$ cat src/rtl/id_ex_stage_pkg.sv
// Shared core definitions for the ID/EX stage: control bundle layout,
// side-effect bubble constant and performance counter width.
package id_ex_stage_pkg;

  localparam int unsigned CTRL_ALU_OP_LSB   = 0;
  localparam int unsigned CTRL_ALU_OP_MSB   = 3;
  localparam int unsigned CTRL_ALU_SRC      = 4;
  localparam int unsigned CTRL_BRANCH       = 5;
  localparam int unsigned CTRL_JUMP         = 6;
  localparam int unsigned CTRL_MEM_SIZE_LSB = 7;
  localparam int unsigned CTRL_MEM_SIZE_MSB = 8;
  localparam int unsigned CTRL_MEM_UNSIGNED = 9;
  localparam int unsigned CTRL_WB_SEL_LSB   = 10;
  localparam int unsigned CTRL_WB_SEL_MSB   = 11;
  localparam int unsigned CTRL_BUNDLE_WIDTH = 12;

  localparam int unsigned CORE_CNT_WIDTH = 16;

  typedef struct packed {
    logic valid;
    logic reg_write;
    logic mem_read;
    logic mem_write;
  } side_ctrl_t;

  localparam side_ctrl_t CTRL_BUBBLE = '0;

endpackage

$ cat src/rtl/id_ex_stage_hazard_detect.sv
// Combinational load-use detection against the instruction held in EX,
// and the resulting IF/ID freeze request.
module id_ex_stage_hazard_detect #(
  parameter int unsigned REG_ADDR_WIDTH = 5
) (
  input  logic                      i_ex_valid,
  input  logic                      i_ex_mem_read,
  input  logic [REG_ADDR_WIDTH-1:0] i_ex_rd_addr,
  input  logic                      i_id_valid,
  input  logic                      i_id_uses_rs1,
  input  logic                      i_id_uses_rs2,
  input  logic [REG_ADDR_WIDTH-1:0] i_id_rs1_addr,
  input  logic [REG_ADDR_WIDTH-1:0] i_id_rs2_addr,
  input  logic                      i_ex_branch_taken,
  input  logic                      i_mem_stall,
  output logic                      o_load_use,
  output logic                      o_stall_if_id
);

  logic w_rs1_hit;
  logic w_rs2_hit;

  always_comb begin
    w_rs1_hit = i_id_uses_rs1 && (i_id_rs1_addr == i_ex_rd_addr);
    w_rs2_hit = i_id_uses_rs2 && (i_id_rs2_addr == i_ex_rd_addr);
    o_load_use = i_ex_valid && i_ex_mem_read && (i_ex_rd_addr != '0) &&
                 i_id_valid && (w_rs1_hit || w_rs2_hit);
    // A taken branch discards the ID instruction, so never freeze on it.
    o_stall_if_id = !i_ex_branch_taken && (i_mem_stall || o_load_use);
  end

endmodule

$ cat src/rtl/id_ex_stage.sv
// ID/EX pipeline register with load-use bubbling, branch flush, downstream
// hold and saturating stall/flush event counters.
module id_ex_stage
  import id_ex_stage_pkg::*;
#(
  parameter int unsigned REG_ADDR_WIDTH = 5,
  parameter int unsigned REG_WIDTH      = 32,
  parameter int unsigned CTRL_WIDTH     = CTRL_BUNDLE_WIDTH,
  parameter int unsigned CNT_WIDTH      = CORE_CNT_WIDTH
) (
  input  logic                      clk,
  input  logic                      rst_n,
  input  logic                      id_valid,
  input  logic [REG_WIDTH-1:0]      id_pc,
  input  logic [REG_ADDR_WIDTH-1:0] id_rs1_addr,
  input  logic [REG_ADDR_WIDTH-1:0] id_rs2_addr,
  input  logic [REG_ADDR_WIDTH-1:0] id_rd_addr,
  input  logic                      id_uses_rs1,
  input  logic                      id_uses_rs2,
  input  logic [REG_WIDTH-1:0]      id_rs1_data,
  input  logic [REG_WIDTH-1:0]      id_rs2_data,
  input  logic [REG_WIDTH-1:0]      id_imm,
  input  logic [CTRL_WIDTH-1:0]     id_ctrl,
  input  logic                      id_reg_write,
  input  logic                      id_mem_read,
  input  logic                      id_mem_write,
  input  logic                      ex_branch_taken,
  input  logic                      mem_stall,
  output logic                      ex_valid,
  output logic                      ex_reg_write,
  output logic                      ex_mem_read,
  output logic                      ex_mem_write,
  output logic [REG_WIDTH-1:0]      ex_pc,
  output logic [REG_WIDTH-1:0]      ex_rs1_data,
  output logic [REG_WIDTH-1:0]      ex_rs2_data,
  output logic [REG_WIDTH-1:0]      ex_imm,
  output logic [REG_ADDR_WIDTH-1:0] ex_rs1_addr,
  output logic [REG_ADDR_WIDTH-1:0] ex_rs2_addr,
  output logic [REG_ADDR_WIDTH-1:0] ex_rd_addr,
  output logic [CTRL_WIDTH-1:0]     ex_ctrl,
  output logic                      stall_if_id,
  output logic [CNT_WIDTH-1:0]      perf_stall_cnt,
  output logic [CNT_WIDTH-1:0]      perf_flush_cnt
);

  localparam logic [CNT_WIDTH-1:0] CNT_ONE = {{(CNT_WIDTH-1){1'b0}}, 1'b1};

  side_ctrl_t                r_side;
  logic [REG_WIDTH-1:0]      r_pc;
  logic [REG_WIDTH-1:0]      r_rs1_data;
  logic [REG_WIDTH-1:0]      r_rs2_data;
  logic [REG_WIDTH-1:0]      r_imm;
  logic [REG_ADDR_WIDTH-1:0] r_rs1_addr;
  logic [REG_ADDR_WIDTH-1:0] r_rs2_addr;
  logic [REG_ADDR_WIDTH-1:0] r_rd_addr;
  logic [CTRL_WIDTH-1:0]     r_ctrl;
  logic [CNT_WIDTH-1:0]      r_stall_cnt;
  logic [CNT_WIDTH-1:0]      r_flush_cnt;

  logic w_load_use;
  logic w_stall_if_id;
  logic w_bubble;
  logic w_load;
  logic w_stall_evt;
  logic w_flush_evt;

  id_ex_stage_hazard_detect #(
    .REG_ADDR_WIDTH(REG_ADDR_WIDTH)
  ) u_hazard_detect (
    .i_ex_valid       (r_side.valid),
    .i_ex_mem_read    (r_side.mem_read),
    .i_ex_rd_addr     (r_rd_addr),
    .i_id_valid       (id_valid),
    .i_id_uses_rs1    (id_uses_rs1),
    .i_id_uses_rs2    (id_uses_rs2),
    .i_id_rs1_addr    (id_rs1_addr),
    .i_id_rs2_addr    (id_rs2_addr),
    .i_ex_branch_taken(ex_branch_taken),
    .i_mem_stall      (mem_stall),
    .o_load_use       (w_load_use),
    .o_stall_if_id    (w_stall_if_id)
  );

  // Flush outranks hold; a load-use bubble only applies when not held.
  always_comb begin
    w_stall_evt = !ex_branch_taken && !mem_stall && w_load_use;
    w_flush_evt = ex_branch_taken && id_valid;
    w_bubble    = ex_branch_taken || w_stall_evt;
    w_load      = !ex_branch_taken && !mem_stall && !w_load_use;
  end

  always_ff @(posedge clk or negedge rst_n) begin
    if (!rst_n) begin
      r_side     <= CTRL_BUBBLE;
      r_pc       <= '0;
      r_rs1_data <= '0;
      r_rs2_data <= '0;
      r_imm      <= '0;
      r_rs1_addr <= '0;
      r_rs2_addr <= '0;
      r_rd_addr  <= '0;
      r_ctrl     <= '0;
    end else if (w_bubble) begin
      r_side     <= CTRL_BUBBLE;
      r_pc       <= '0;
      r_rs1_data <= '0;
      r_rs2_data <= '0;
      r_imm      <= '0;
      r_rs1_addr <= '0;
      r_rs2_addr <= '0;
      r_rd_addr  <= '0;
      r_ctrl     <= '0;
    end else if (w_load) begin
      r_side.valid     <= id_valid;
      r_side.reg_write <= id_valid && id_reg_write;
      r_side.mem_read  <= id_valid && id_mem_read;
      r_side.mem_write <= id_valid && id_mem_write;
      r_pc             <= id_pc;
      r_rs1_data       <= id_rs1_data;
      r_rs2_data       <= id_rs2_data;
      r_imm            <= id_imm;
      r_rs1_addr       <= id_rs1_addr;
      r_rs2_addr       <= id_rs2_addr;
      r_rd_addr        <= id_rd_addr;
      r_ctrl           <= id_valid ? id_ctrl : '0;
    end
  end

  always_ff @(posedge clk or negedge rst_n) begin
    if (!rst_n) begin
      r_stall_cnt <= '0;
      r_flush_cnt <= '0;
    end else begin
      if (w_stall_evt && (r_stall_cnt != '1)) begin
        r_stall_cnt <= r_stall_cnt + CNT_ONE;
      end
      if (w_flush_evt && (r_flush_cnt != '1)) begin
        r_flush_cnt <= r_flush_cnt + CNT_ONE;
      end
    end
  end

  assign ex_valid       = r_side.valid;
  assign ex_reg_write   = r_side.reg_write;
  assign ex_mem_read    = r_side.mem_read;
  assign ex_mem_write   = r_side.mem_write;
  assign ex_pc          = r_pc;
  assign ex_rs1_data    = r_rs1_data;
  assign ex_rs2_data    = r_rs2_data;
  assign ex_imm         = r_imm;
  assign ex_rs1_addr    = r_rs1_addr;
  assign ex_rs2_addr    = r_rs2_addr;
  assign ex_rd_addr     = r_rd_addr;
  assign ex_ctrl        = r_ctrl;
  assign stall_if_id    = w_stall_if_id;
  assign perf_stall_cnt = r_stall_cnt;
  assign perf_flush_cnt = r_flush_cnt;

endmodule

$ cat config.mk
export PLATFORM = asap7
export DESIGN_NAME = id_ex_stage
export DESIGN_NICKNAME = d
export VERILOG_FILES = /design/src/rtl/id_ex_stage_pkg.sv /design/src/rtl/id_ex_stage_hazard_detect.sv /design/src/rtl/id_ex_stage.sv
export SDC_FILE = /design/constraint.sdc
export NUM_CORES = 1
export LEC_CHECK = 0
export BUFFER_PORTS_ARGS = -buffer_cell BUFx2_ASAP7_75t_R
export CORE_ASPECT_RATIO = 0.5
export CORE_MARGIN = 1
export CORE_UTILIZATION = 54
export CORNER = TC
export CTS_CLUSTER_SIZE = 30
export DETAILED_ROUTE_END_ITERATION = 10
export GPL_TIMING_DRIVEN = 0
export HOLD_SLACK_MARGIN = 3.0
export PLACE_DENSITY = 0.87
export SETUP_SLACK_MARGIN = 50.0
export SYNTH_ARGS = -nofsm -noshare
export SYNTH_HDL_FRONTEND = slang
export SYNTH_SLANG_ARGS = --single-unit
$ cat constraint.sdc
# times in ps, capacitances in fF
create_clock -name clk -period 480 [get_ports clk]
set_input_delay 24 -clock clk [delete_from_list [all_inputs] [get_ports clk]]
set_output_delay 24 -clock clk [all_outputs]
set_load 5 [all_outputs]
$ cat asap7_excerpts/config.mk
# From asap7/config.mk (excerpt)
# The design's config.mk overrides what is set with ?=.
export DONT_USE_CELLS          = *x1p*_ASAP7* *xp*_ASAP7*
export DONT_USE_CELLS          += SDF* ICG*
export PLACE_DENSITY ?= 0.60
export MIN_ROUTING_LAYER       ?= M2
export MIN_CLK_ROUTING_LAYER   ?= M4
export MAX_ROUTING_LAYER       ?= M7
$ cat asap7_excerpts/tech.lef
# From asap7/lef/asap7_tech_1x_201209.lef (excerpt)
LAYER M1
  TYPE ROUTING ;
  DIRECTION VERTICAL ;
  PITCH 0.036 ;
  WIDTH 0.018 ;
END M1
LAYER M2
  TYPE ROUTING ;
  DIRECTION HORIZONTAL ;
  WIDTH 0.018 ;
  PITCH 0.045 0.036 ;
END M2
LAYER M3
  TYPE ROUTING ;
  DIRECTION VERTICAL ;
  PITCH 0.036 ;
  WIDTH 0.018 ;
END M3
LAYER M4
  TYPE ROUTING ;
  DIRECTION HORIZONTAL ;
  PITCH 0.048 ;
  WIDTH 0.024 ;
END M4
LAYER M5
  TYPE ROUTING ;
  DIRECTION VERTICAL ;
  PITCH 0.048 ;
  WIDTH 0.024 ;
END M5
LAYER M6
  TYPE ROUTING ;
  DIRECTION HORIZONTAL ;
  PITCH 0.064 ;
  WIDTH 0.032 ;
END M6
LAYER M7
  TYPE ROUTING ;
  DIRECTION VERTICAL ;
  PITCH 0.064 ;
  WIDTH 0.032 ;
  TYPE ROUTING ;
  DIRECTION VERTICAL ;
END M7
# From asap7/lef/asap7sc7p5t_28_R_1x_220121a.lef (excerpt)
SITE asap7sc7p5t
  CLASS CORE ;
  SIZE 0.054 BY 0.270 ;
END asap7sc7p5t
$ cat asap7_excerpts/setRC.tcl
# From asap7/setRC.tcl (excerpt)
# Resistance in kohm and capacitance in fF, per um of wire. Final timing uses extracted values instead.
set_layer_rc -layer M2 -resistance 4.62311E-02 -capacitance 1.84542E-01
set_layer_rc -layer M3 -resistance 3.63251E-02 -capacitance 1.53955E-01
set_layer_rc -layer M4 -resistance 2.03083E-02 -capacitance 1.89434E-01
set_layer_rc -layer M5 -resistance 1.93005E-02 -capacitance 1.71593E-01
set_layer_rc -layer M6 -resistance 1.18619E-02 -capacitance 1.76146E-01
set_layer_rc -layer M7 -resistance 1.25311E-02 -capacitance 1.47030E-01
set_wire_rc -signal -resistance 3.23151E-02 -capacitance 1.73323E-01
set_wire_rc -clock -resistance 5.13971E-02 -capacitance 1.44549E-01
$ cat asap7_excerpts/cells.lib
/* An excerpt, not the whole library; the values are those that the flow read. It holds, for a
   selection of cell families, the type with the most instances after synthesis (run 1). Some cells
   of the worst setup path after synthesis (run 1) are included. Some of that path's arcs have their
   delay table, with only the index points near the path's slews and loads. Where several tables fit
   an arc's edges, the slowest sets its delay; tables that set no delay on this path are left out.
   The other tables are samples, cut to their first index points. All files have the units and
   conditions of the first. Everything else is left out. */
/* asap7/lib/NLDM/asap7sc7p5t_AO_RVT_TT_nldm_211120.lib.gz */
library (asap7sc7p5t_AO_RVT_TT_nldm_211120) {
  delay_model : table_lookup;
  capacitive_load_unit (1,ff);
  leakage_power_unit : "1pW";
  time_unit : "1ps";
  voltage_unit : "1V";
  nom_temperature : 25;
  nom_voltage : 0.7;
  operating_conditions (PVT_0P7V_25C) {
    process : 1;
    temperature : 25;
    voltage : 0.7;
  }
  cell (AO32x1_ASAP7_75t_R) {
    area : 0.11664;
    leakage_power () {
      value : 118.948;
    }
    pin (Y) {
      direction : output;
      function : "(A1 * A2 * A3) + (B1 * B2)";
    }
    pin (A1) {
      direction : input;
      capacitance : 0.502399;
      rise_capacitance : 0.498511;
      fall_capacitance : 0.502399;
    }
    pin (A2) {
      direction : input;
      capacitance : 0.416872;
      rise_capacitance : 0.416872;
      fall_capacitance : 0.413182;
    }
    pin (A3) {
      direction : input;
      capacitance : 0.465327;
      rise_capacitance : 0.465327;
      fall_capacitance : 0.461051;
    }
    pin (B1) {
      direction : input;
      capacitance : 0.443051;
      rise_capacitance : 0.443051;
      fall_capacitance : 0.443037;
    }
    pin (B2) {
      direction : input;
      capacitance : 0.401133;
      rise_capacitance : 0.401133;
      fall_capacitance : 0.395474;
    }
  }
}
/* asap7/lib/NLDM/asap7sc7p5t_INVBUF_RVT_TT_nldm_220122.lib.gz */
library (asap7sc7p5t_INVBUF_RVT_TT_nldm_211120) {
  cell (INVx1_ASAP7_75t_R) {
    area : 0.04374;
    leakage_power () {
      value : 51.1588;
    }
    pin (Y) {
      direction : output;
      function : "!A";
    }
    pin (A) {
      direction : input;
      capacitance : 0.619928;
      rise_capacitance : 0.619928;
      fall_capacitance : 0.619647;
    }
  }
}
/* asap7/lib/NLDM/asap7sc7p5t_SEQ_RVT_TT_nldm_220123.lib */
library (asap7sc7p5t_SEQ_RVT_TT_nldm_220123) {
  lu_table_template (delay_template_7x7) {
    variable_1 : input_net_transition;
    variable_2 : total_output_net_capacitance;
  }
  power_lut_template (passive_power_template_7x1) {
    variable_1 : input_transition_time;
  }
  cell (DFFASRHQNx1_ASAP7_75t_R) {
    area : 0.37908;
    leakage_power () {
      value : 288.555;
    }
    pin (QN) {
      direction : output;
      function : "IQN";
      timing () {
        related_pin : "CLK";
        timing_sense : non_unate;
        timing_type : rising_edge;
        cell_fall (delay_template_7x7) {
          index_1 ("5, 10");
          index_2 ("2.88, 5.76");
          values ( \
            "67.2161, 80.6453", \
            "68.9454, 82.3745" \
          );
        }
      }
    }
    pin (CLK) {
      direction : input;
      capacitance : 0.462899;
      rise_capacitance : 0.462899;
      fall_capacitance : 0.461096;
      internal_power () {
        when : "(!D * !RESETN * !SETN * !QN)";
        rise_power (passive_power_template_7x1) {
          index_1 ("5, 10");
          values ( \
            "0.267014, 0.264108" \
          );
        }
      }
    }
    pin (D) {
      direction : input;
      capacitance : 0.561679;
      rise_capacitance : 0.561679;
      fall_capacitance : 0.558755;
    }
    pin (RESETN) {
      direction : input;
      capacitance : 0.73979;
      rise_capacitance : 0.73979;
      fall_capacitance : 0.737324;
    }
    pin (SETN) {
      direction : input;
      capacitance : 1.07945;
      rise_capacitance : 1.07724;
      fall_capacitance : 1.07945;
    }
    ff (IQN,IQNN) {
      clear : "!SETN";
      clocked_on : "CLK";
      next_state : "!D";
      preset : "!RESETN";
    }
  }
}
/* asap7/lib/NLDM/asap7sc7p5t_SIMPLE_RVT_TT_nldm_211120.lib.gz */
library (asap7sc7p5t_SIMPLE_RVT_TT_nldm_211120) {
  lu_table_template (delay_template_7x7_x1) {
    variable_1 : input_net_transition;
    variable_2 : total_output_net_capacitance;
  }
  cell (NOR3x1_ASAP7_75t_R) {
    area : 0.16038;
    pin (Y) {
      direction : output;
      function : "(!A * !B * !C)";
      timing () {
        related_pin : "B";
        timing_sense : negative_unate;
        timing_type : combinational;
        cell_rise (delay_template_7x7_x1) {
          index_1 ("20, 40, 80");
          index_2 ("2.88, 5.76, 11.52");
          values ( \
            "24.1091, 35.5244, 58.1951", \
            "28.8839, 40.5982, 63.3694", \
            "35.6285, 49.553, 73.7413" \
          );
        }
      }
    }
    pin (A) {
      direction : input;
      capacitance : 1.31584;
      rise_capacitance : 1.31584;
      fall_capacitance : 1.31276;
    }
    pin (B) {
      direction : input;
      capacitance : 1.27821;
      rise_capacitance : 1.22697;
      fall_capacitance : 1.27821;
    }
    pin (C) {
      direction : input;
      capacitance : 1.2352;
      rise_capacitance : 1.17855;
      fall_capacitance : 1.2352;
    }
  }
  cell (OR3x1_ASAP7_75t_R) {
    area : 0.08748;
    pin (Y) {
      direction : output;
      function : "(A) + (B) + (C)";
      timing () {
        related_pin : "C";
        timing_sense : positive_unate;
        timing_type : combinational;
        cell_rise (delay_template_7x7_x1) {
          index_1 ("10, 20, 40");
          index_2 ("0.72, 1.44, 2.88");
          values ( \
            "16.0139, 19.159, 25.0419", \
            "19.1532, 22.2542, 28.1275", \
            "23.645, 26.787, 32.7036" \
          );
        }
      }
    }
    pin (A) {
      direction : input;
      capacitance : 0.591509;
      rise_capacitance : 0.591509;
      fall_capacitance : 0.589412;
    }
    pin (B) {
      direction : input;
      capacitance : 0.553062;
      rise_capacitance : 0.541743;
      fall_capacitance : 0.553062;
    }
    pin (C) {
      direction : input;
      capacitance : 0.553348;
      rise_capacitance : 0.540973;
      fall_capacitance : 0.553348;
    }
  }
  cell (OR4x1_ASAP7_75t_R) {
    area : 0.10206;
    pin (Y) {
      direction : output;
      function : "(A) + (B) + (C) + (D)";
      timing () {
        related_pin : "A";
        timing_sense : positive_unate;
        timing_type : combinational;
        cell_fall (delay_template_7x7_x1) {
          index_1 ("40, 80");
          index_2 ("0.72, 1.44, 2.88");
          values ( \
            "40.6072, 44.657, 51.1899", \
            "49.3428, 53.5045, 60.4767" \
          );
        }
      }
      timing () {
        related_pin : "D";
        timing_sense : positive_unate;
        timing_type : combinational;
        cell_rise (delay_template_7x7_x1) {
          index_1 ("20, 40, 80, 160");
          index_2 ("2.88, 5.76");
          values ( \
            "28.8776, 40.4277", \
            "33.7226, 45.281", \
            "40.259, 51.7764", \
            "48.8001, 60.3408" \
          );
        }
      }
    }
    pin (A) {
      direction : input;
      capacitance : 0.596175;
      rise_capacitance : 0.596175;
      fall_capacitance : 0.592498;
    }
    pin (B) {
      direction : input;
      capacitance : 0.551855;
      rise_capacitance : 0.541074;
      fall_capacitance : 0.551855;
    }
    pin (C) {
      direction : input;
      capacitance : 0.547777;
      rise_capacitance : 0.537029;
      fall_capacitance : 0.547777;
    }
    pin (D) {
      direction : input;
      capacitance : 0.567232;
      rise_capacitance : 0.554792;
      fall_capacitance : 0.567232;
    }
  }
  cell (OR5x1_ASAP7_75t_R) {
    area : 0.11664;
    pin (Y) {
      direction : output;
      function : "(A) + (B) + (C) + (D) + (E)";
      timing () {
        related_pin : "E";
        timing_sense : positive_unate;
        timing_type : combinational;
        cell_fall (delay_template_7x7_x1) {
          index_1 ("20, 40");
          index_2 ("1.44, 2.88, 5.76");
          values ( \
            "52.9409, 60.2208, 72.0801", \
            "56.1852, 63.4548, 75.3126" \
          );
        }
      }
    }
    pin (A) {
      direction : input;
      capacitance : 0.516661;
      rise_capacitance : 0.516661;
      fall_capacitance : 0.515297;
    }
    pin (B) {
      direction : input;
      capacitance : 0.469667;
      rise_capacitance : 0.458156;
      fall_capacitance : 0.469667;
    }
    pin (C) {
      direction : input;
      capacitance : 0.468006;
      rise_capacitance : 0.456165;
      fall_capacitance : 0.468006;
    }
    pin (D) {
      direction : input;
      capacitance : 0.468636;
      rise_capacitance : 0.457041;
      fall_capacitance : 0.468636;
    }
    pin (E) {
      direction : input;
      capacitance : 0.505944;
      rise_capacitance : 0.493509;
      fall_capacitance : 0.505944;
    }
  }
  cell (XNOR2x1_ASAP7_75t_R) {
    area : 0.17496;
    pin (Y) {
      direction : output;
      function : "(A * B) + (!A * !B)";
      timing () {
        related_pin : "B";
        timing_sense : positive_unate;
        timing_type : combinational;
        when : "A";
        cell_rise (delay_template_7x7_x1) {
          index_1 ("20, 40");
          index_2 ("0.72, 1.44");
          values ( \
            "22.8288, 24.8575", \
            "26.5616, 28.6793" \
          );
        }
      }
    }
    pin (A) {
      direction : input;
      capacitance : 1.51956;
      rise_capacitance : 1.48636;
      fall_capacitance : 1.51956;
    }
    pin (B) {
      direction : input;
      capacitance : 1.51635;
      rise_capacitance : 1.50544;
      fall_capacitance : 1.51635;
    }
  }
}
== The excerpt's cells in the synthesized netlist (run 1) ==
{| class="wikitable"
|+ Cells by type
! cell !! number !! area of all instances (sq um)
|-
| INVx1 || 194 || 8.486
|-
| DFFASRHQNx1 || 191 || 72.404
|-
| AO32x1 || 159 || 18.546
|-
| OR4x1 || 16 || 1.633
|-
| OR3x1 || 15 || 1.312
|-
| XNOR2x1 || 8 || 1.400
|-
| NOR3x1 || 3 || 0.481
|-
| OR5x1 || 2 || 0.233
|-
| other types (17) || 113 || 11.241
|-
| total || 701 || 115.736
|}

== Cell delays on the worst setup path before layout (run 1) ==
OpenSTA, ideal clock, no wires.

* Path type: register to register
* Launch clock arrival: 0.0 ps

{| class="wikitable"
|+ Arc by arc
! cell !! pins !! transitions !! input slew (ps) !! output load (fF) !! arc delay (ps)
|-
| DFFASRHQNx1 || CLK to QN || rise to fall || 0.0 || 3.64 || 69.1
|-
| OR4x1 || A to Y || fall to fall || 43.0 || 1.65 || 46.3
|-
| OR5x1 || E to Y || fall to fall || 20.9 || 3.38 || 62.4
|-
| NOR3x1 || B to Y || fall to rise || 34.9 || 3.70 || 31.0
|-
| OR4x1 || D to Y || rise to rise || 44.4 || 3.96 || 38.8
|-
| OR3x1 || C to Y || rise to rise || 38.0 || 1.99 || 28.6
|-
| XNOR2x1 || B to Y || rise to rise || 21.0 || 0.56 || 22.6
|}

* Arrival: 298.7 ps
* Data required time: 452.0 ps
* Path slack: 153.4 ps

==> results of run 1 <==
[tightest hold or removal path: cells and delay by family]
kind / cells / cell delay [ps]
buf+inv: 4 / 68
compound gates: 1 / 18
[kinds of logic (layout without fill, tap and decap cells)]
family,count (synthesis),in the layout,synth area share [%]
other cells,1,191,0.03779
simple gates,59,59,4.951
buf+inv,247,1194,10.88
xor+xnor,28,28,3.981
flops,191,191,62.56
compound gates,175,175,17.59
[sequential cells by signal, summed over array words and instances, names as in the netlist, 5 cells and up]
signal,flops
perf_flush_cnt,16
ex_ctrl,12
ex_rd_addr,5
ex_pc,32
ex_rs1_addr,5
ex_imm,32
ex_rs2_addr,5
perf_stall_cnt,16
ex_rs1_data,32
ex_rs2_data,32
[metal layers]
layer  share of wire, %  global-route usage, %  vias to the layer above  wire, um
M7                0.018                      0                        -         1
M6                0.090                      0                        2         5
M5                   11                  9.194                       12       587
M4                   20                  6.219                      556      1086
M3                   48                  37.65                     2406      2685
M2                   21                  30.15                     7045      1170
M1                    -                      -                     4465         -
[timing repair]
action,4_1_cts,5_1_grt
hold buffers,272,286
hold endpoints to repair,238,121
setup endpoints to repair,0,0
[stage by stage]
step                instances  worst slack, ps
global placement         1322            122.4
CTS                      1628            104.0
finish                   1914            80.28
detailed placement       1325            128.7
global route             1914            76.54
floorplan                 891            153.4
[cells in the final DEF, fill, tap and decap left out, types with 12 or more instances in the layout]
| master | Yosys | routed |
|---|---|---|
| TIEHIx1 | 1 | 191 |
| BUFx3 | 12 | 12 |
| OR3x1 | 15 | 15 |
| BUFx10 | 0 | 21 |
| DFFASRHQNx1 | 191 | 191 |
| OR4x1 | 16 | 16 |
| XNOR2x2 | 19 | 19 |
| AO32x1 | 159 | 159 |
| BUFx2 | 40 | 955 |
| INVx1 | 194 | 194 |
[power groups by stage]
stage | combinational [uW] | clock, uW | sequential, uW
after detailed placement | 219 | 0 | 374
after global placement | 212 | 0 | 374
after global routing | 324 | 418 | 369
after floorplan | 137 | 0 | 371
final | 319 | 412 | 369
after CTS | 257 | 392 | 366
[worst min path at each step]
stage / start / endpoint / slack [ps]
floorplan: rst_n / ex_ctrl[0] / 3
global placement: id_rs2_data[27] / ex_rs2_data[27] / 47
detailed placement: rst_n / ex_pc[14] / 38
CTS: id_pc[14] / ex_pc[14] / -45
global route: id_rs1_data[0] / ex_rs1_data[0] / 2
finish: id_rs1_data[4] / ex_rs1_data[4] / 5
[layout make-up]
cell class                      instances  area, um^2  area share (%)
Clock inverter                          1     0.08748         0.04380
Buffer                                 53       4.112           2.058
Clock buffer                           30       5.482           2.745
Tap cell                               76       2.216           1.109
Tie cell                              191       8.354           4.182
Multi-Input combinational cell        262       30.69           15.36
Timing Repair Buffer                  916       67.91           34.00
Sequential cell                       191       72.40           36.25
Inverter                              194       8.486           4.248
==> reports/metrics.cfg, run 1 <==
[logic_synthesis]
yosysUniqueCellTypes = 25
synthTopCellsByArea = DFFASRHQNx1 (63%), AO32x1 (16%), INVx1 (7.3%)
synth_ff_type = DFFASRHQNx1
synth-seq-cells = 191
synthCells = 701
ys_seq_area_share_pct = 62.56
synth_most_common_cell = INVx1
netlist_area_um2 = 115.7
avgSynthCellArea_um2 = 0.1651
yosysTopAreaCellShare_pct = 62.56
yosys.area.top_type = DFFASRHQNx1
ys_warn_count = 1
ys_top_cells_by_count = INVx1 (194), DFFASRHQNx1 (191), AO32x1 (159)
synth-async-reset-ratio_pct = 100.0

[floorplanning]
die-area_um2 = 280.4
rows = 38
die_w_um = 22.70
core_um2 = 211.6
start_util_pct = 54.68
die_h_um = 12.35
top_level_ports = 357

[worst_setup_path]
cp_top_family = buffers and inverters
r2r-end = ex_rs2_data[26]
required_ps = 565
cp_cell_sequence = XNOR2x2 -> OR4x1 -> OA22x2 -> NOR2x1 -> NOR2x1 -> BUFx3 -> BUFx3 -> AO32x1 -> BUFx2
cp_max_fo = 10
critPathMaxStageDelay_ps = 81
cpMaxStageDelayCell = DFFASRHQNx1
r2r-start = ex_rd_addr[1]
r2r_slack_ps = 80
cp-end-kind = flop
crit_start = ex_rd_addr[1]
path_class = reg2reg
critPathArrivalTime_ps = 485
reg2reg_depth = 9
cp.depth = 9
start_kind = flop
cp_num_buf_inv = 3
crit_path_end = ex_rs2_data[26]

[place]
globalplace.congestion = 0.6075
port_buffers = 355
dp_hpwl_um = 2474
placed_cell_area_um2 = 153.5

[cells_and_area]
layout-drive-gt1-share_pct = 56.47
antenna_cells = 0
fin_nets = 1991
design_area_um2 = 199.7
area_delta_synth_final_pct = 72.59
fillers = 379
final_util_pct = 94.38

[power_and_ir_drop]
power_uw = 1099
power.switching_fraction_pct = 34.21
pwr-share-clk_pct = 37.5
p_leak_uw = 0.1501
combPwrFrac_pct = 29.0
p_per_area_mw_per_mm2 = 5502
seqPwrFrac_pct = 33.6
internal_power_uw = 722.8
p_sw_uw = 376.0
worst_ir_drop_vdd_mv = 3.784

[grt]
grt_start_max_net_pins = 64
grt_pass1_wl_um = 5876
gr-total-overflow = 0
grt_util_all_layers_pct = 16.91
grt_pass1_vias = 11150

[sta]
hold_ws_ps = 5.391
worstMarginPinSlew_ps = 168.2
finalCritPeriodShare_pct = 83.28
finalCriticalPeriod_ps = 399.7
finalSetupTns_ps = 0
setup_viol = 0
final_hold_viol_count = 0
rsz0062_at_grt = no
max_clock_freq_ghz = 2.502
finalClockSkew_ps = 6.582
drv_slew = 0
maxSlewHeadroom_pct = 47.45

[cts]
insertion_delay_ps = 89
postCtsSetupRepairBufs = 0
cts_resized = 0
cts_tree = done
clkTransAtPathRegs_ps = 19
htree_levels = 4
cts_sinks = 191
cts_buffer_depth = 2
cts_buffers = 17
cts_root_buffer = BUFx4

[route]
wl_um = 5537
wl_per_cell_um = 2.893
vias = 14490
drt-vias-per-instance = 7.568
dr.pass1.iters = 4
drcViolationCount = 0
drt_iter0_markers = 542
ant_nets = 0

[job]
maxCapViolCount = 0

[status]
run_status = completed

[worst_hold_path]
hold_path.class = in2reg
min_path_cells = 5

Note: power is estimated with default switching activity, not from simulation.
==> inputs of run 2 (changes only) <==
--- a/config.mk
+++ b/config.mk
@@ -5,16 +5,17 @@
 export SDC_FILE = /design/constraint.sdc
 export NUM_CORES = 1
 export LEC_CHECK = 0
+export ABC_AREA = 1
 export BUFFER_PORTS_ARGS = -buffer_cell BUFx2_ASAP7_75t_R
 export CORE_ASPECT_RATIO = 0.5
 export CORE_MARGIN = 1
-export CORE_UTILIZATION = 54
+export CORE_UTILIZATION = 52
 export CORNER = TC
 export CTS_CLUSTER_SIZE = 30
 export DETAILED_ROUTE_END_ITERATION = 10
 export GPL_TIMING_DRIVEN = 0
 export HOLD_SLACK_MARGIN = 3.0
-export PLACE_DENSITY = 0.87
+export PLACE_DENSITY = 0.82
 export SETUP_SLACK_MARGIN = 50.0
 export SYNTH_ARGS = -nofsm -noshare
 export SYNTH_HDL_FRONTEND = slang
==> constraint.sdc (replaced) <==
# times in ps, capacitances in fF
create_clock -name clk -period 400 [get_ports clk]
set_input_delay 20 -clock clk [delete_from_list [all_inputs] [get_ports clk]]
set_output_delay 20 -clock clk [all_outputs]
set_load 5 [all_outputs]
==> reports/metrics.cfg, run 2 <==
[cts]
htree_levels = 4  ; unchanged
cts_tree = done
cts_root_buffer = BUFx8
insertion_delay_ps = 80  ; -10 ps
cts_buffers = 17  ; unchanged
clkTransAtPathRegs_ps = 14  ; -5 ps
cts_buffer_depth = 2  ; unchanged
cts_sinks = 191  ; unchanged

[floorplanning]
rows = 42  ; +11%
die_h_um = 13.50  ; +9.3%
start_util_pct = 52.82  ; -1.9 points
core_um2 = 260.3  ; +23%
die-area_um2 = 337.3  ; +20%
top_level_ports = 357  ; unchanged
die_w_um = 24.99  ; +10%

[worst_setup_path]
path_class = reg2reg
cp.depth = 10  ; +1
critPathArrivalTime_ps = 408  ; -77 ps
cp_top_family = buffers and inverters
cp-end-kind = flop
cpMaxStageDelayCell = DFFASRHQNx1
required_ps = 458  ; -107 ps
reg2reg_depth = 10  ; +1
cp_max_fo = 10  ; unchanged
worst_path_most_repeated_cell = BUFx12f
cp_cell_sequence = XOR2x2 -> NAND2x1 -> NOR3x1 -> OAI21x1 -> BUFx6f -> NAND2x2 -> BUFx12f -> BUFx12f -> OAI22x1 -> BUFx2
r2r-start = ex_rd_addr[0]
r2r_slack_ps = 51  ; -30 ps
critPathMaxStageDelay_ps = 78  ; -3 ps
crit_path_end = ex_rs2_data[19]
crit_start = ex_rd_addr[0]
start_kind = flop
cp_num_buf_inv = 4  ; +1
r2r-end = ex_rs2_data[19]

[sta]
max_clock_freq_ghz = 2.861  ; +14%
finalCriticalPeriod_ps = 349.5  ; -50.25 ps
worstMarginPinSlew_ps = 133.7  ; -34.45 ps
final_hold_viol_count = 0  ; unchanged
maxSlewHeadroom_pct = 58.22  ; +11 points
finalClockSkew_ps = 7.374  ; +0.7928 ps
setup_viol = 0  ; unchanged
finalSetupTns_ps = 0  ; unchanged
rsz0062_at_grt = yes
finalCritPeriodShare_pct = 87.37  ; +4.1 points
drv_slew = 0  ; unchanged

[cells_and_area]
antenna_cells = 0  ; unchanged
layout-drive-gt1-share_pct = 50.12  ; -6.4 points
area_delta_synth_final_pct = 61.22
final_cell_mix = BUFx2 (903), INVx1 (353), DFFASRHQNx1 (191), TIEHIx1 (191), OAI22x1 (158)
final_common_cell = BUFx2
fin_nets = 2197  ; +10%
final_util_pct = 85.15  ; -9.2 points

[place]
globalplace.congestion = 0.6019  ; -0.92%
dp_hpwl_um = 2653  ; +7.3%
port_buffers = 356  ; +0.28%

[grt]
busiest_layer = M3
use_m3_pct = 33.81  ; -3.8 points
grt_pass1_wl_um = 6280  ; +6.9%
m2_usage_pct = 27.89  ; -2.3 points
grt_pass1_vias = 12250  ; +9.8%
use_m4_pct = 3.534  ; -2.7 points
gr-total-overflow = 0  ; unchanged
grt_util_all_layers_pct = 14.92  ; -2.0 points
grt_start_max_net_pins = 69  ; +7.8%

[logic_synthesis]
yosysUniqueCellTypes = 29  ; +16%
netlist_area_um2 = 137.5  ; +19%
yosys.area.top_type = DFFASRHQNx1
synthTopCellsByArea = DFFASRHQNx1 (53%), OAI22x1 (17%), INVx1 (11%)
synth_most_common_cell = INVx1
synthCells = 929  ; +33%
yosysTopAreaCellShare_pct = 52.67  ; -9.9 points
synth-seq-cells = 191  ; unchanged
avgSynthCellArea_um2 = 0.1480  ; -10%
synth_ff_type = DFFASRHQNx1
ys_top_cells_by_count = INVx1 (353), DFFASRHQNx1 (191), OAI22x1 (158)
ys_seq_area_share_pct = 52.67  ; -9.9 points
synth-async-reset-ratio_pct = 100.0  ; unchanged
ys_warn_count = 1  ; unchanged

[route]
vias = 13740  ; -5.2%
drt_iter0_markers = 242  ; -55%
wl_um = 4718  ; -15%
dr.pass1.iters = 4  ; unchanged
drt-vias-per-instance = 6.451  ; -15%
wl_per_cell_um = 2.216  ; -23%
ant_nets = 0  ; unchanged
drcViolationCount = 0  ; unchanged

[power_and_ir_drop]
power_uw = 1469  ; +34%
p_per_area_mw_per_mm2 = 6629  ; +20%
worst_ir_drop_vdd_mv = 4.677  ; +24%
p_leak_uw = 0.1657  ; +10%

[job]
maxCapViolCount = 0  ; unchanged

[status]
run_status = completed

[worst_hold_path]
hold_path.class = in2reg
hold_start = id_pc[22]

[run 2: cell count changes after synthesis, sizes merged, moves of 21 or more]
cell / before / now
NAND2: 3 / 28
XOR2: 1 / 22
OAI22: 0 / 158
XNOR2: 27 / 0
AO32: 159 / 0
NOR2: 6 / 46
INV: 194 / 367
[run 2: how the worst min path moves through the flow]
| stage | endpoint | slack, ps | cells after the start |
|---|---|---|---|
| finish | ex_pc[22] | 7 | 6 |
| global route | ex_rs1_data[29] | 5 | 6 |
| CTS | ex_pc[25] | -43 | 3 |
| detailed placement | ex_rs2_data[27] | 40 | 1 |
| global placement | ex_rs1_data[16] | 41 | 3 |
| floorplan | ex_ctrl[0] | -1 | 0 |
[run 2: kinds of logic (layout without fill, tap and decap cells)]
kind of cell	after synthesis	in the layout	share of synthesized area, %
buf+inv	404	1330	15.18
other cells	1	191	0.03182
xor+xnor	22	22	2.577
flops	191	191	52.67
compound gates	195	195	19.85
simple gates	116	116	9.695
[run 2: timing repair]
| item | in CTS | in global routing |
|---|---|---|
| setup buffers | 5 | 6 |
| hold buffers | 321 | 204 |
| endpoints found under the hold margin | 216 | 68 |
| pin swaps | 1 | 2 |
| endpoints found under the setup margin | 1 | 44 |
[run 2: cell type report]
class	instances	area (um^2)
flip-flops and latches	191	72.40
repair buffers	894	66.32
multi-input cells	333	44.15
fillers	919	38.64
inverters	367	16.26
tie cells	191	8.354
clock buffers	29	6.823
plain buffers	37	4.607
well taps	84	2.449
clock inverters	3	0.2479
[run 2: stage by stage]
step / hold slack [ps] / instance area [um^2] / cells / setup slack, ps
global route: 5.154 / 221.6 / 2129 / 41.21
finish: 6.887 / 221.6 / 2129 / 50.53
global placement: 40.71 / 174.2 / 1559 / 28.42
detailed placement: 40.31 / 175.1 / 1561 / 62.82
CTS: -42.71 / 206.1 / 1919 / 53.65
floorplan: -1.163 / 145.8 / 1119 / 90.01
[run 2: worst register-to-register path: stages (launching register included)]
cell	delay [ps]
DFFASRHQNx1	78
XOR2x2	38
NAND2x1	20
NOR3x1	24
OAI21x1	18
BUFx6f	28
NAND2x2	20
BUFx12f	28
BUFx12f	32
OAI22x1	19
BUFx2	25
[run 2: metal layers]
| layer | wire length [um] | share of wire [%] |
|---|---|---|
| M2 | 1257 | 27 |
| M3 | 2592 | 55 |
| M4 | 489 | 10 |
| M5 | 371 | 7.9 |
| M6 | 1 | 0.021 |
| M7 | 6 | 0.13 |
[run 2: where the power goes]
part	internal (uW)	leakage (uW)	switching (uW)
registers	424	0.0296	37.8
logic	181	0.126	246
clock network	352	0.0106	229
total	956	0.166	513
